`src/rtl/a09_defs.sv`:
```
// rtl/a09_defs.sv - shared state encodings and strobe levels for the A09 fetch path
//
// Purpose: common definitions imported by the fetch sequencer and its program
// counter. Holds the 3-bit binary FSM encoding, the active-low load strobe
// levels and a helper that sizes the memory-wait counter.
// Ports: none (package).

package a09_defs;

    typedef enum logic [2:0] {
        S_RESET = 3'd0,
        S_FETCH = 3'd1,
        S_MEMRD = 3'd2,
        S_IRLD  = 3'd3,
        S_EXEC  = 3'd4,
        S_HALT  = 3'd5
    } state_e;

    localparam logic LD_ACTIVE = 1'b0;
    localparam logic LD_IDLE   = 1'b1;

    // Wait counter must hold 0..timeout; never narrower than one bit.
    function automatic int wait_cnt_width(input int timeout);
        int w;
        w = $clog2(timeout + 1);
        if (w < 1) begin
            w = 1;
        end
        return w;
    endfunction

endpackage

```
`src/rtl/a09_fetch_sequencer_if.sv`:
```
// rtl/a09_fetch_sequencer_if.sv - memory, execute and register-strobe bundle for the fetch sequencer
//
// Purpose: groups the sequencer's memory handshake, execute-stage requests and
// the MAR/IR load strobes and buses.
// Signals:
//   MemReady, MemData                    memory read response
//   ExecDone, Branch, BranchAddr, Halt   execute-stage completion / requests
//   MAR_LD, MAR_DIn                      active-low MAR load strobe and address
//   MemRd                                active-low memory read request
//   IR_LD, IR_DIn                        active-low IR load strobe and word
//   PC, Halted, Fault                    status
// Modports: master = the sequencer, slave = memory/execute/register side.

interface a09_fetch_sequencer_if #(
    parameter int DataWidth = 8,
    parameter int AddrWidth = 8
);
    logic                 MemReady;
    logic [DataWidth-1:0] MemData;
    logic                 ExecDone;
    logic                 Branch;
    logic [AddrWidth-1:0] BranchAddr;
    logic                 Halt;
    logic                 MAR_LD;
    logic [AddrWidth-1:0] MAR_DIn;
    logic                 MemRd;
    logic                 IR_LD;
    logic [DataWidth-1:0] IR_DIn;
    logic [AddrWidth-1:0] PC;
    logic                 Halted;
    logic                 Fault;

    modport master (
        input  MemReady, MemData, ExecDone, Branch, BranchAddr, Halt,
        output MAR_LD, MAR_DIn, MemRd, IR_LD, IR_DIn, PC, Halted, Fault
    );

    modport slave (
        output MemReady, MemData, ExecDone, Branch, BranchAddr, Halt,
        input  MAR_LD, MAR_DIn, MemRd, IR_LD, IR_DIn, PC, Halted, Fault
    );
endinterface

```
`src/rtl/a09_program_counter.sv`:
```
// rtl/a09_program_counter.sv - program counter register with load and increment
//
// Purpose: holds the PC. Load has priority over increment; increment wraps
// modulo 2^AddrWidth.
// Ports:
//   Clk        in   clock, rising edge
//   Reset      in   synchronous, active-low; PC <= ResetVector
//   inc_en     in   PC <= PC + 1
//   load_en    in   PC <= load_addr (wins over inc_en)
//   load_addr  in   branch target
//   pc         out  current program counter

module a09_program_counter #(
    parameter int AddrWidth   = 8,
    parameter int ResetVector = 0
) (
    input  logic                 Clk,
    input  logic                 Reset,
    input  logic                 inc_en,
    input  logic                 load_en,
    input  logic [AddrWidth-1:0] load_addr,
    output logic [AddrWidth-1:0] pc
);

    logic [AddrWidth-1:0] pc_q;
    logic [AddrWidth-1:0] pc_d;

    always_comb begin
        pc_d = pc_q;
        if (load_en) begin
            pc_d = load_addr;
        end else if (inc_en) begin
            pc_d = pc_q + AddrWidth'(1);
        end
    end

    always_ff @(posedge Clk) begin
        if (!Reset) begin
            pc_q <= AddrWidth'(ResetVector);
        end else begin
            pc_q <= pc_d;
        end
    end

    assign pc = pc_q;

endmodule

```
`src/rtl/a09_fetch_sequencer.sv`:
```
// rtl/a09_fetch_sequencer.sv - A09 fetch cycle sequencer driving MAR/IR load strobes
//
// Purpose: runs FETCH -> MEMRD -> IRLD -> EXEC, with a bounded memory wait
// that sets a sticky Fault and halts on expiry. Branch/halt requests from the
// execute stage are taken only when qualified by ExecDone.
// Ports:
//   Clk    in      clock, rising edge
//   Reset  in      synchronous, active-low
//   bus    master  memory handshake, execute requests, MAR/IR strobes, status
// All outputs are decoded from registers only (Moore).

module a09_fetch_sequencer #(
    parameter int DataWidth   = 8,
    parameter int AddrWidth   = 8,
    parameter int ResetVector = 0,
    parameter int MemTimeout  = 15
) (
    input  logic                   Clk,
    input  logic                   Reset,
    a09_fetch_sequencer_if.master  bus
);

    import a09_defs::*;

    localparam int WcW = wait_cnt_width(MemTimeout);
    // Last wait value before expiry; only meaningful when MemTimeout != 0.
    localparam logic [WcW-1:0] WaitLast = WcW'(MemTimeout - 1);
    localparam bit TimeoutOn = (MemTimeout != 0);

    state_e               state_q;
    state_e               state_d;
    logic [WcW-1:0]       wait_cnt_q;
    logic [WcW-1:0]       wait_cnt_d;
    logic [DataWidth-1:0] ir_q;
    logic [DataWidth-1:0] ir_d;
    logic                 fault_q;
    logic                 fault_d;
    logic                 pc_inc;
    logic                 pc_load;
    logic [AddrWidth-1:0] pc;

    a09_program_counter #(
        .AddrWidth   (AddrWidth),
        .ResetVector (ResetVector)
    ) u_pc (
        .Clk       (Clk),
        .Reset     (Reset),
        .inc_en    (pc_inc),
        .load_en   (pc_load),
        .load_addr (bus.BranchAddr),
        .pc        (pc)
    );

    always_ff @(posedge Clk) begin
        if (!Reset) begin
            state_q    <= S_RESET;
            wait_cnt_q <= '0;
            ir_q       <= '0;
            fault_q    <= 1'b0;
        end else begin
            state_q    <= state_d;
            wait_cnt_q <= wait_cnt_d;
            ir_q       <= ir_d;
            fault_q    <= fault_d;
        end
    end

    always_comb begin
        state_d    = state_q;
        // Counter idles at zero outside MEMRD, so every MEMRD entry starts fresh.
        wait_cnt_d = '0;
        ir_d       = ir_q;
        fault_d    = fault_q;
        pc_inc     = 1'b0;
        pc_load    = 1'b0;
        case (state_q)
            S_RESET: state_d = S_FETCH;
            S_FETCH: state_d = S_MEMRD;
            S_MEMRD: begin
                // MemReady is checked first so it wins over a coincident expiry.
                if (bus.MemReady) begin
                    ir_d    = bus.MemData;
                    state_d = S_IRLD;
                end else if (TimeoutOn && (wait_cnt_q == WaitLast)) begin
                    fault_d = 1'b1;
                    state_d = S_HALT;
                end else begin
                    wait_cnt_d = wait_cnt_q + WcW'(1);
                end
            end
            S_IRLD: begin
                pc_inc  = 1'b1;
                state_d = S_EXEC;
            end
            S_EXEC: begin
                if (bus.ExecDone) begin
                    pc_load = bus.Branch;
                    state_d = bus.Halt ? S_HALT : S_FETCH;
                end
            end
            S_HALT: state_d = S_HALT;
            default: state_d = S_RESET;
        endcase
    end

    assign bus.MAR_LD  = (state_q == S_FETCH) ? LD_ACTIVE : LD_IDLE;
    assign bus.MemRd   = (state_q == S_MEMRD) ? LD_ACTIVE : LD_IDLE;
    assign bus.IR_LD   = (state_q == S_IRLD)  ? LD_ACTIVE : LD_IDLE;
    assign bus.MAR_DIn = pc;
    assign bus.PC      = pc;
    assign bus.IR_DIn  = ir_q;
    assign bus.Halted  = (state_q == S_HALT);
    assign bus.Fault   = fault_q;

endmodule

```
`src/flat_wrapper.sv`:
```
// flat-port wrapper written by rule: the top's interface ports become plain ports
module a09_fetch_sequencer_flat import a09_defs::*;
#(
    parameter int DataWidth   = 8,
    parameter int AddrWidth   = 8,
    parameter int ResetVector = 0,
    parameter int MemTimeout  = 15
)
  (Clk, Reset, bus_MemReady, bus_MemData, bus_ExecDone, bus_Branch, bus_BranchAddr, bus_Halt, bus_MAR_LD, bus_MAR_DIn, bus_MemRd, bus_IR_LD, bus_IR_DIn, bus_PC, bus_Halted, bus_Fault);
  a09_fetch_sequencer_if #(.DataWidth(DataWidth), .AddrWidth(AddrWidth)) bus_i ();
  input  logic Clk;
  input  logic Reset;
  input wire logic [$bits(bus_i.MemReady)-1:0] bus_MemReady;
  input wire logic [$bits(bus_i.MemData)-1:0] bus_MemData;
  input wire logic [$bits(bus_i.ExecDone)-1:0] bus_ExecDone;
  input wire logic [$bits(bus_i.Branch)-1:0] bus_Branch;
  input wire logic [$bits(bus_i.BranchAddr)-1:0] bus_BranchAddr;
  input wire logic [$bits(bus_i.Halt)-1:0] bus_Halt;
  output wire logic [$bits(bus_i.MAR_LD)-1:0] bus_MAR_LD;
  output wire logic [$bits(bus_i.MAR_DIn)-1:0] bus_MAR_DIn;
  output wire logic [$bits(bus_i.MemRd)-1:0] bus_MemRd;
  output wire logic [$bits(bus_i.IR_LD)-1:0] bus_IR_LD;
  output wire logic [$bits(bus_i.IR_DIn)-1:0] bus_IR_DIn;
  output wire logic [$bits(bus_i.PC)-1:0] bus_PC;
  output wire logic [$bits(bus_i.Halted)-1:0] bus_Halted;
  output wire logic [$bits(bus_i.Fault)-1:0] bus_Fault;
  assign bus_i.MemReady = bus_MemReady;
  assign bus_i.MemData = bus_MemData;
  assign bus_i.ExecDone = bus_ExecDone;
  assign bus_i.Branch = bus_Branch;
  assign bus_i.BranchAddr = bus_BranchAddr;
  assign bus_i.Halt = bus_Halt;
  assign bus_MAR_LD = bus_i.MAR_LD;
  assign bus_MAR_DIn = bus_i.MAR_DIn;
  assign bus_MemRd = bus_i.MemRd;
  assign bus_IR_LD = bus_i.IR_LD;
  assign bus_IR_DIn = bus_i.IR_DIn;
  assign bus_PC = bus_i.PC;
  assign bus_Halted = bus_i.Halted;
  assign bus_Fault = bus_i.Fault;
  a09_fetch_sequencer #(.DataWidth(DataWidth), .AddrWidth(AddrWidth), .ResetVector(ResetVector), .MemTimeout(MemTimeout)) u_core (.Clk(Clk), .Reset(Reset), .bus(bus_i));
endmodule
```
`config.mk`:
```
export PLATFORM = asap7
export DESIGN_NAME = a09_fetch_sequencer_flat
export DESIGN_NICKNAME = d
export VERILOG_FILES = /design/src/rtl/a09_defs.sv /design/src/rtl/a09_fetch_sequencer_if.sv /design/src/rtl/a09_program_counter.sv /design/src/rtl/a09_fetch_sequencer.sv /design/src/flat_wrapper.sv
export SDC_FILE = /design/constraint.sdc
export NUM_CORES = 1
export LEC_CHECK = 0
export BUFFER_PORTS_ARGS = -buffer_cell BUFx2_ASAP7_75t_R
export CAP_MARGIN = 20
export CORE_ASPECT_RATIO = 0.75
export CORE_MARGIN = 1.2
export CORE_UTILIZATION = 54
export CORNER = BC
export DETAILED_ROUTE_END_ITERATION = 7
export GPL_ROUTABILITY_DRIVEN = 0
export PLACE_DENSITY = 0.94
export SYNTH_ARGS = -nofsm -noshare
export SYNTH_HDL_FRONTEND = slang
export SYNTH_SLANG_ARGS = --single-unit
```
`constraint.sdc`:
```
# times in ps, capacitances in fF
create_clock -name Clk -period 470 [get_ports Clk]
set_clock_uncertainty 5 [all_clocks]
set_input_delay 23.5 -clock Clk [delete_from_list [all_inputs] [get_ports Clk]]
set_output_delay 23.5 -clock Clk [all_outputs]
set_load 3 [all_outputs]
```
==> Flow_metrics.wiki, run 1 <==
{| class="wikitable"
! Metric !! Value
|-
| Number of global-route vias before repair || 1435
|-
| Distinct cell type count after synthesis || 25
|-
| Async set-or-reset flop fraction in the synthesized netlist || 0%
|-
| Simple logic cell fraction of the synthesized area || 24.1%
|-
| Leading post-synthesis cells by instance count || DFFHQNx1_ASAP7_75t_R (24), INVx1_ASAP7_75t_R (23), BUFx2_ASAP7_75t_R (17), NAND2x1_ASAP7_75t_R (13), OA211x2_ASAP7_75t_R (13)
|-
| Post-synthesis compound-gate area fraction || 19.3%
|-
| Number of buffers inserted for hold repair after clock tree synthesis || 7
|-
| Number of max-slew violations in the final report || 0
|-
| Final Util || 74.4%
|-
| Power after layout || 0.000261 W
|-
| Cts bufs inserted || 3
|-
| Worst R2R End || u_core.u_pc.pc[5]
|-
| DRC violation count after routing || 0
|-
| Number of instances in the synthesized netlist || 146
|-
| Area inside the core boundary || 30.2 um2
|-
| Largest family of logic cells by synthesized area || simple AND/OR/NAND/NOR gates
|-
| RSZ-0062 raised after global routing || false
|-
| Post-CTS Resized || 0
|-
| Number of standard-cell rows in the floorplan || 17
|-
| Start of the worst register-to-register path || u_core.state_q[1]
|-
| Number of buffers on the longest clock path || 2
|-
| Dominant delay contributor by cell family on the critical path || flip-flops
|-
| Skew-Pair Late Insertion Delay || 36 ps
|-
| Overall via count from detail_route || 1471
|-
| Final net count || 218
|-
| First-pass GRT wire length || 600 um
|-
| Number of H-tree branching levels || 1
|-
| Most frequently used cell type in the post-synthesis netlist || DFFHQNx1_ASAP7_75t_R
|-
| Xor/xnor share of the synthesized area || 4.56%
|-
| Slew Limit Headroom || 67.1%
|-
| Average footprint of a synthesized cell || 0.123 um2
|-
| Total of warnings raised by yosys || 1
|-
| Post-detailed-placement half-perimeter wirelength || 298 um
|-
| Maximum number of pins on one net before global-route repair || 23
|-
| Share of the yosys chip area belonging to registers || 39.1%
|-
| Max Clock Freq || 4.98 GHz
|-
| Port-buffer cells || 50
|-
| Layout cell share with drive strength beyond 1 || 50.8%
|-
| Crit path buf inv count || 1
|-
| Sink count of the clock tree || 24
|-
| Pwr Density || 11600 mW/mm2
|-
| Number of top-level pins || 51
|-
| Mapped Area || 17.9 um2
|-
| Critical Path Start Type || flip-flop
|-
| Category of the worst setup path capture point || flip-flop
|-
| Post-route clock period utilization || 42.7%
|-
| Fraction of the mapped netlist area in adder cells || 0%
|-
| Setup TNS || 0 ps
|-
| Max capacitance violation total || 0
|-
| Status || finished clean
|-
| Type of the worst setup path || flip-flop to flip-flop
|-
| Worst-case reg-to-reg path depth || 5
|-
| Number of nets with antenna violations after detailed routing || 0
|-
| Peak per-stage delay on the critical path || 61 ps
|-
| Length of the first detailed-routing pass in iterations || 2
|-
| Per-cell routed wire length || 1.65 um
|-
| Worst min-delay path class || primary input to flip-flop
|-
| Maximum net fanout on the critical path || 9
|-
| Number of nets in the synthesized netlist || 168
|-
| Clock edge transition at the registers on the reported setup and hold paths || 29 ps
|-
| Largest area contributor in the netlist || DFFHQNx1_ASAP7_75t_R
|-
| Global router's overall resource usage || 7.22%
|-
| Number of filler cells placed in the layout || 142
|-
| Count of buffers added by post-CTS timing repair for setup || 0
|-
| Number of diodes added for antenna fixing || 0
|-
| Levels on crit path || 5
|-
| Most Frequent Cell on Critical Path || OA211x2_ASAP7_75t_R
|-
| Average vias per placed instance || 6.42
|-
| Leakage || 14.2 nW
|-
| Total die area || 66.8 um2
|-
| Data arrival time of the critical path || 224 ps
|-
| Clock tree from TritonCTS || done
|-
| Worst reg2reg setup slack || 269 ps
|-
| Count of final setup violators || 0
|-
| Hold Fails Final Rpt || 0
|-
| Total wirelength of the detailed-routed design || 378 um
|-
| Remaining global-route overflow || 0
|-
| Effective utilization at floorplan || 59.2%
|-
| Slew @ Worst Pin || 105 ps
|-
| Max IR drop VDD || 2.88 mV
|-
| Vertical die dimension || 7.39 um
|-
| Portion of synthesized cell area occupied by the leading cell type || 39.1%
|-
| Cell Chain, Critical Path || INVx1 -> OR4x1 -> OA211x2 -> NOR2x1 -> OA211x2
|-
| First-iteration detailed-routing DRC count || 50
|-
| Final worst path period need || 201 ps
|-
| Main area contributors after synthesis || DFFHQNx1_ASAP7_75t_R (39%), OA211x2_ASAP7_75t_R (8.5%), BUFx2_ASAP7_75t_R (6.9%)
|-
| Timing startpoint of the critical path || u_core.state_q[1]
|-
| Capture point of the critical path || u_core.u_pc.pc[5]
|-
| Die Span X || 9.05 um
|-
| Worst EP required || 494 ps
|-
| Yosys reg bits || 24
|-
| Cell with the largest stage delay on the worst path || DFFHQNx1_ASAP7_75t_R
|-
| Prevailing post-synth register cell || DFFHQNx1_ASAP7_75t_R
|-
| Root Buffer || BUFx2_ASAP7_75t_R
|-
| Area growth syn-to-layout || 25.8%
|}
## flip-flops by register name, indices dropped and copies added (netlist names)
name               count
u_core.wait_cnt_q      4
u_core.bus.IR_DIn      8
u_core.state_q         3
u_core.u_pc.pc         8
u_core.bus.Fault       1
## final cells by class
class	count	area [um2]	share of cell area (%)
repair buffers	62	4.52	20.1
multi-input cells	81	8.59	38.2
inverters	24	1.06	4.73
well taps	34	0.991	4.41
flip-flops and latches	24	7.00	31.1
clock buffers	4	0.335	1.49
## worst reg2reg max path: stages, from the launching register on
cell                  delay [ps]
DFFHQNx1_ASAP7_75t_R          61
INVx1_ASAP7_75t_R             20
OR4x1_ASAP7_75t_R             44
OA211x2_ASAP7_75t_R           36
NOR2x1_ASAP7_75t_R             8
OA211x2_ASAP7_75t_R           20
## metrics by stage
stage	setup WS [ps]	cell area (um2)	hold WS [ps]	std cells
6_report	269	22.5	3.94	229
5_1_grt	264	22.5	3.45	229
4_1_cts	271	22.1	0.00907	224
3_5_place_dp	270	21.3	31.4	213
3_3_place_gp	272	21.3	31.1	213
2_1_floorplan	276	17.9	21.4	146
## logic make-up after synthesis
kind of cell / Yosys count
compound gates: 30
xor+xnor: 5
buf+inv: 41
flops: 24
simple gates: 46
## cells in the final DEF, fill, tap and decap left out, drive strengths merged
master / n
BUF: 66
DFFHQN: 24
INV: 24
NAND2: 13
OA211: 13
AND3: 7
OR4: 7
AND2: 6
OA21: 6
OR3: 5
AO22: 3
AOI21: 3
XNOR2: 3
OR5: 2
OAI21: 2
AND4: 2
AO21: 2
NOR2: 2
XOR2: 2
OR2: 1
AOI211: 1
NOR3: 1
## routing by layer
metal | routed length (um) | global-route usage (%) | vias to the layer above
M6 | 0 | 0 | 0
M1 | - | - | 576
M7 | 0 | 0 | -
M3 | 177 | 14.8 | 108
M4 | 43 | 3.90 | 37
M2 | 126 | 13.5 | 750
M5 | 30 | 3.21 | 0
## report_power, final
group	total, W	internal [W]	switching, W
Combinational	0.000106	0.0000525	0.0000535
Clock	0.0000371	0.0000138	0.0000232
Sequential	0.000118	0.0000999	0.0000184
Total	0.000261	0.000166	0.0000951
## worst min path at each step
stage / startpoint / end / slack, ps / cells past startpoint
2_1_floorplan: Reset / u_core.bus.Fault / 21 / 2
3_3_place_gp: u_core.bus.Fault / u_core.bus.Fault / 31 / 1
3_5_place_dp: u_core.bus.Fault / u_core.bus.Fault / 31 / 1
6_report: bus_Halt / u_core.state_q[2] / 4 / 3
5_1_grt: bus_Halt / u_core.state_q[2] / 3 / 3
4_1_cts: bus_MemData[3] / u_core.bus.IR_DIn[3] / 0.009 / 2
Power figures use the tool's default switching activity.
==> inputs of run 2 (changes only) <==
Settings changed: CORE_UTILIZATION 54 to 45, PLACE_DENSITY 0.94 to 0.85.
Clock period 470 ps to 170 ps, I/O delays scaled along.
==> run 2 against run 1 <==
Net effect: the run now ends with setup timing unresolved; cell count grew 23%; non-clock buffer count up 48; clock-buffer cell count is 1 lower; die area grew 14%; combinational power grew to 4.5 times the previous value; global-route usage increased by 0.79 points; critical endpoint unchanged; largest power group is now combinational cells.
==> Flow_metrics.wiki, run 2 (synthesis results as in run 1) <==
{| class="wikitable"
! Metric !! Value
|-
| Status || finished, violations left
|-
| Violations in the final reports || setup timing
|-
| Maximum number of pins on one net before global-route repair || 23
|-
| Total net switching power || 0.000312 W
|-
| Skew-Pair Late Insertion Delay || 38 ps
|-
| Root Buffer || BUFx2_ASAP7_75t_R
|-
| Clock tree from TritonCTS || done
|-
| Switching share of total power || 35.4%
|-
| Leakage || 19.8 nW
|-
| Pwr Density || 32400 mW/mm2
|-
| Number of standard-cell rows in the floorplan || 19
|-
| Total die area || 76.1 um2
|-
| Sink count of the clock tree || 24
|-
| Final Util || 73.2%
|-
| Count of final setup violators || 5
|-
| Number of diodes added for antenna fixing || 0
|-
| Area growth syn-to-layout || 51.8%
|-
| Slew Limit Headroom || 82.9%
|-
| Worst-case setup slack after placement || -15.8 ps
|-
| Average vias per placed instance || 6.06
|-
| Max IR drop VDD || 8.64 mV
|-
| First-iteration detailed-routing DRC count || 10
|-
| Vertical die dimension || 7.86 um
|-
| Number of nets with antenna violations after detailed routing || 0
|-
| Final net count || 266
|-
| Per-cell routed wire length || 1.74 um
|-
| Max capacitance violation total || 0
|-
| Final worst path period need || 183 ps
|-
| Worst-case reg-to-reg path depth || 6
|-
| Worst EP required || 198 ps
|-
| Clock edge transition at the registers on the reported setup and hold paths || 34 ps
|-
| Part of the power in registers || 34.9%
|-
| Number of max-slew violations in the final report || 0
|-
| Internal power component || 0.000568 W
|-
| Critical Path Start Type || flip-flop
|-
| Category of the worst setup path capture point || flip-flop
|-
| Hold Slack || 2.41 ps
|-
| Hold Fails Final Rpt || 0
|-
| Die Span X || 9.68 um
|-
| Number of global-route vias before repair || 1720
|-
| Worst min-delay path class || primary input to flip-flop
|-
| Number of H-tree branching levels || 1
|-
| Post-Place Cell Area || 23.2 um2
|-
| Remaining global-route overflow || 0
|-
| Most frequent standard cell in the layout excluding fill and tap cells || BUFx2_ASAP7_75t_R
|-
| Total wirelength of the detailed-routed design || 489 um
|-
| Hold Path Depth || 4
|-
| Post-route clock period utilization || 108%
|-
| RSZ-0062 raised after global routing || true
|-
| Final Instance Area || 27.2 um2
|-
| Cts bufs inserted || 3
|-
| Effective utilization at floorplan || 48.2%
|-
| Relative contribution of combinational cells to total power || 53.9%
|-
| Maximum net fanout on the critical path || 4
|-
| Share of power burned in the clock network || 11.2%
|-
| Max Clock Freq || 5.45 GHz
|-
| Length of the first detailed-routing pass in iterations || 2
|-
| Number of buffers on the longest clock path || 2
|-
| Slew @ Worst Pin || 54.9 ps
|-
| Area inside the core boundary || 37.1 um2
|-
| Layout cell share with drive strength beyond 1 || 62.1%
|-
| Port-buffer cells || 50
|-
| Global router's overall resource usage || 8.02%
|-
| Type of the worst setup path || flip-flop to flip-flop
|-
| First-pass GRT wire length || 772 um
|-
| Number of top-level pins || 51
|-
| Data arrival time of the critical path || 212 ps
|-
| Post-detailed-placement half-perimeter wirelength || 329 um
|-
| Most used cells in the layout excluding fill and tap cells || BUFx2_ASAP7_75t_R (82), BUFx3_ASAP7_75t_R (25), DFFHQNx1_ASAP7_75t_R (24)
|-
| Worst setup margin || -13.5 ps
|-
| Overall via count from detail_route || 1703
|-
| DRC violation count after routing || 0
|-
| Number of filler cells placed in the layout || 176
|}
[run 2: worst paths after layout]
| path | slack (ps) | endpoint | startpoint |
|---|---|---|---|
| setup / recovery | -13 | u_core.u_pc.pc[5] | u_core.u_pc.pc[3] |
| hold / removal | 2 | u_core.u_pc.pc[4] | bus_BranchAddr[4] |
| setup reg to reg | -13 | u_core.u_pc.pc[5] | u_core.u_pc.pc[3] |
| hold reg to reg | 33 | u_core.bus.Fault | u_core.bus.Fault |
[run 2: area by class of cell]
class	count	area [um2]	area share, %
Multi-Input combinational cell	81	8.88	32.7
Timing Repair Buffer	110	8.82	32.5
Sequential cell	24	7.00	25.8
Tap cell	38	1.11	4.08
Inverter	24	1.06	3.92
Clock buffer	3	0.219	0.805
Clock inverter	1	0.0729	0.268
[run 2: repair_timing]
item                       4_1_cts  5_1_grt
setup endpoints to repair        8       14
pin swaps                        3        5
gates cloned                     0        0
gates resized for setup          6        6
setup buffers                    6        4
hold endpoints to repair        21        1
hold buffers                    31        1
[run 2: stage by stage]
| step | setup TNS (ps) | cells | total power, W |
|---|---|---|---|
| after CTS | -40.3 | 276 | 0.000826 |
| after global routing | -77.9 | 281 | 0.000907 |
| after global placement | -39.0 | 235 | 0.000683 |
| after floorplan | -48.0 | 146 | 0.000582 |
| after detailed placement | -59.4 | 235 | 0.000690 |
| final | -55.8 | 281 | 0.000880 |
[run 2: power by group through the flow]
stage / Clock (W) / Combinational [W] / Sequential (W)
2_1_floorplan: 0 / 0.000276 / 0.000306
3_3_place_gp: 0 / 0.000368 / 0.000315
3_5_place_dp: 0 / 0.000374 / 0.000316
4_1_cts: 0.0000968 / 0.000424 / 0.000306
5_1_grt: 0.000104 / 0.000493 / 0.000310
6_report: 0.0000984 / 0.000474 / 0.000307
[run 2: critical path, cell delays in order (launching register included)]
cell	delay [ps]
DFFHQNx1_ASAP7_75t_R	44
OR4x1_ASAP7_75t_R	31
OR4x2_ASAP7_75t_R	34
BUFx6f_ASAP7_75t_R	15
OA211x2_ASAP7_75t_R	22
NOR2x1_ASAP7_75t_R	7
OA211x2_ASAP7_75t_R	20
[run 2: metal layers]
layer	track usage, %	wire, um	up-vias
M3	17.7	245	116
M5	2.49	30	0
M4	3.71	51	35
M1	-	-	673
M6	0	0	0
M7	0	0	-
M2	15.0	162	879
==> inputs of run 3 (changes only) <==
Settings changed: MAX_ROUTING_LAYER from default to M5.
==> run 3 against run 2 <==
Net effect: the flow still finishes with violations (setup timing); final area is 1.4% higher; cell count is 0.71% higher; fmax decreased by 0.18%; critical path depth unchanged; clock-buffer cell count rose by 1; sequential power is essentially flat; via count is 1.0% higher; clock power grew 7%; critical endpoint unchanged; largest cell class unchanged; largest power group unchanged.
==> Flow_metrics.wiki, run 3 (synthesis results as in run 1) <==
{| class="wikitable"
! Metric !! Value
|-
| Status || finished, violations left
|-
| Violations in the final reports || setup timing
|-
| Worst EP required || 196 ps
|-
| Number of diodes added for antenna fixing || 0
|-
| Number of H-tree branching levels || 1
|-
| Clock edge transition at the registers on the reported setup and hold paths || 30 ps
|-
| Pwr Density || 32900 mW/mm2
|-
| Levels on crit path || 6
|-
| Number of nets with antenna violations after detailed routing || 0
|-
| RSZ-0062 raised after global routing || true
|-
| Final worst path period need || 184 ps
|-
| Hold path start || bus_BranchAddr[0]
|-
| Count of final setup violators || 9
|-
| Cell with the largest stage delay on the worst path || DFFHQNx1_ASAP7_75t_R
|-
| Wire length on M4 || 49 um
|-
| Number of filler cells placed in the layout || 166
|-
| M2 Wirelength || 176 um
|-
| Worst setup margin || -13.8 ps
|-
| Data arrival time of the critical path || 210 ps
|-
| Post-detailed-placement half-perimeter wirelength || 326 um
|-
| Number of buffers on the longest clock path || 2
|-
| Final Instance Area || 27.6 um2
|-
| Layout cell share with drive strength beyond 1 || 64.1%
|-
| Worst-case reg-to-reg path depth || 6
|-
| Root Buffer || BUFx2_ASAP7_75t_R
|-
| Hold Path Depth || 4
|-
| Category of the worst setup path capture point || flip-flop
|-
| Max Clock Freq || 5.44 GHz
|-
| Worst R2R End || u_core.u_pc.pc[5]
|-
| M3 routed wirelength || 249 um
|-
| Area of all sequential standard cells || 7.00 um2
|-
| Max capacitance violation total || 0
|-
| Power after layout || 0.000907 W
|-
| Area growth syn-to-layout || 54.0%
|-
| Clock tree from TritonCTS || done
|-
| Length of the first detailed-routing pass in iterations || 4
|-
| First-pass GRT wire length || 755 um
|-
| Hold Fails Final Rpt || 0
|-
| Skew-Pair Late Insertion Delay || 36 ps
|-
| Area inside the core boundary || 37.1 um2
|-
| Global router's overall resource usage || 10.3%
|-
| Total die area || 76.1 um2
|-
| Port-buffer cells || 50
|-
| Max IR drop VDD || 9.38 mV
|-
| Type of the worst setup path || flip-flop to flip-flop
|-
| Leakage || 20.3 nW
|-
| Peak per-stage delay on the critical path || 43 ps
|-
| Effective utilization at floorplan || 48.2%
|-
| Most frequent standard cell in the layout excluding fill and tap cells || BUFx2_ASAP7_75t_R
|-
| Number of global-route vias before repair || 1704
|-
| Die Span X || 9.68 um
|-
| Cell Chain, Critical Path || OR4x1 -> OR4x2 -> BUFx6f -> OA211x2 -> NOR2x1 -> OA211x2
|-
| Terminating pin of the worst hold path || u_core.u_pc.pc[0]
|-
| Worst-case setup slack after placement || -15.0 ps
|-
| Start of the worst register-to-register path || u_core.u_pc.pc[3]
|-
| Multi-input combinational cell area || 9.11 um2
|-
| Most Frequent Cell on Critical Path || OA211x2_ASAP7_75t_R
|-
| DRC violation count after routing || 0
|-
| Number of standard-cell rows in the floorplan || 19
|-
| Slew Limit Headroom || 81.7%
|-
| Final net count || 268
|-
| Worst reg2reg setup slack || -14 ps
|-
| Dominant delay contributor by cell family on the critical path || simple AND/OR/NAND/NOR gates
|-
| Cts bufs inserted || 3
|-
| Maximum number of pins on one net before global-route repair || 23
|-
| Post-Place Cell Area || 23.2 um2
|-
| Final non-filler cell total || 283
|-
| Worst min-delay path class || primary input to flip-flop
|-
| Average vias per placed instance || 6.08
|-
| Critical Path Start Type || flip-flop
|-
| Overall via count from detail_route || 1720
|-
| Slew @ Worst Pin || 58.5 ps
|-
| Remaining global-route overflow || 0
|-
| Vertical die dimension || 7.86 um
|-
| Most used cells in the layout excluding fill and tap cells || BUFx2_ASAP7_75t_R (82), BUFx3_ASAP7_75t_R (28), DFFHQNx1_ASAP7_75t_R (24)
|-
| Maximum net fanout on the critical path || 4
|-
| First-iteration detailed-routing DRC count || 30
|-
| Crit path buf inv count || 1
|-
| Number of top-level pins || 51
|-
| Post-placement cell count || 235
|-
| Number of max-slew violations in the final report || 0
|-
| Post-route clock period utilization || 108%
|-
| Per-cell routed wire length || 1.80 um
|-
| Sink count of the clock tree || 24
|-
| Total wirelength of the detailed-routed design || 508 um
|}
## run 3: cell count changes in the layout (fill, tap and decap cells not counted), sizes merged
cell  delta
INV      -1
BUF      +3
## run 3: tightest hold or removal path, cell delays in order
cell,delay (ps)
BUFx2_ASAP7_75t_R,11
BUFx2_ASAP7_75t_R,12
AO22x1_ASAP7_75t_R,14
AND2x2_ASAP7_75t_R,13
## run 3: power by group
group	internal, W	switching (W)	total (W)
clock network	0.0000383	0.0000663	0.000105
logic	0.000273	0.000221	0.000494
registers	0.000276	0.0000324	0.000308
## run 3: what timing repair did
| item | CTS | global route |
|---|---|---|
| resized for setup | 10 | 6 |
| pin swaps | 2 | 15 |
| endpoints found under the setup margin | 8 | 22 |
| gates cloned | 0 | 2 |
| hold buffers | 31 | 0 |
| endpoints found under the hold margin | 21 | 0 |
| setup buffers | 3 | 8 |
## run 3: area by class of cell
type	count	share of cell area, %
Sequential cell	24	25.4
Timing Repair Buffer	112	32.4
Inverter	24	3.86
Multi-Input combinational cell	81	33.1
Tap cell	38	4.02
Clock buffer	4	1.22
## run 3: metal layers
layer | up-vias | share of wire [%] | GRT usage, %
M7 | - | 0 | -
M6 | 0 | 0 | -
M5 | 0 | 6.3 | 3.01
M4 | 36 | 9.6 | 3.05
M3 | 124 | 49 | 16.2
M2 | 883 | 35 | 16.1
M1 | 677 | - | -
## run 3: through the flow
| stage | hold slack [ps] | setup TNS, ps | utilization (%) |
|---|---|---|---|
| final | 2.88 | -55.6 | 74.2 |
| after global routing | 1.88 | -86.0 | 74.2 |
| after CTS | 2.50 | -42.0 | 71.1 |
| after detailed placement | 26.1 | -59.4 | 62.5 |
| after global placement | 25.5 | -39.2 | 62.5 |
| after floorplan | 6.43 | -48.0 | - |
## run 3: how the worst max path moves through the flow
stage | startpoint | endpoint | slack, ps
floorplan | u_core.u_pc.pc[0] | u_core.u_pc.pc[7] | -23
global placement | u_core.u_pc.pc[3] | u_core.u_pc.pc[7] | -11
detailed placement | u_core.u_pc.pc[3] | u_core.u_pc.pc[7] | -15
CTS | u_core.u_pc.pc[1] | u_core.u_pc.pc[5] | -11
global route | u_core.u_pc.pc[3] | u_core.u_pc.pc[5] | -16
finish | u_core.u_pc.pc[3] | u_core.u_pc.pc[5] | -14
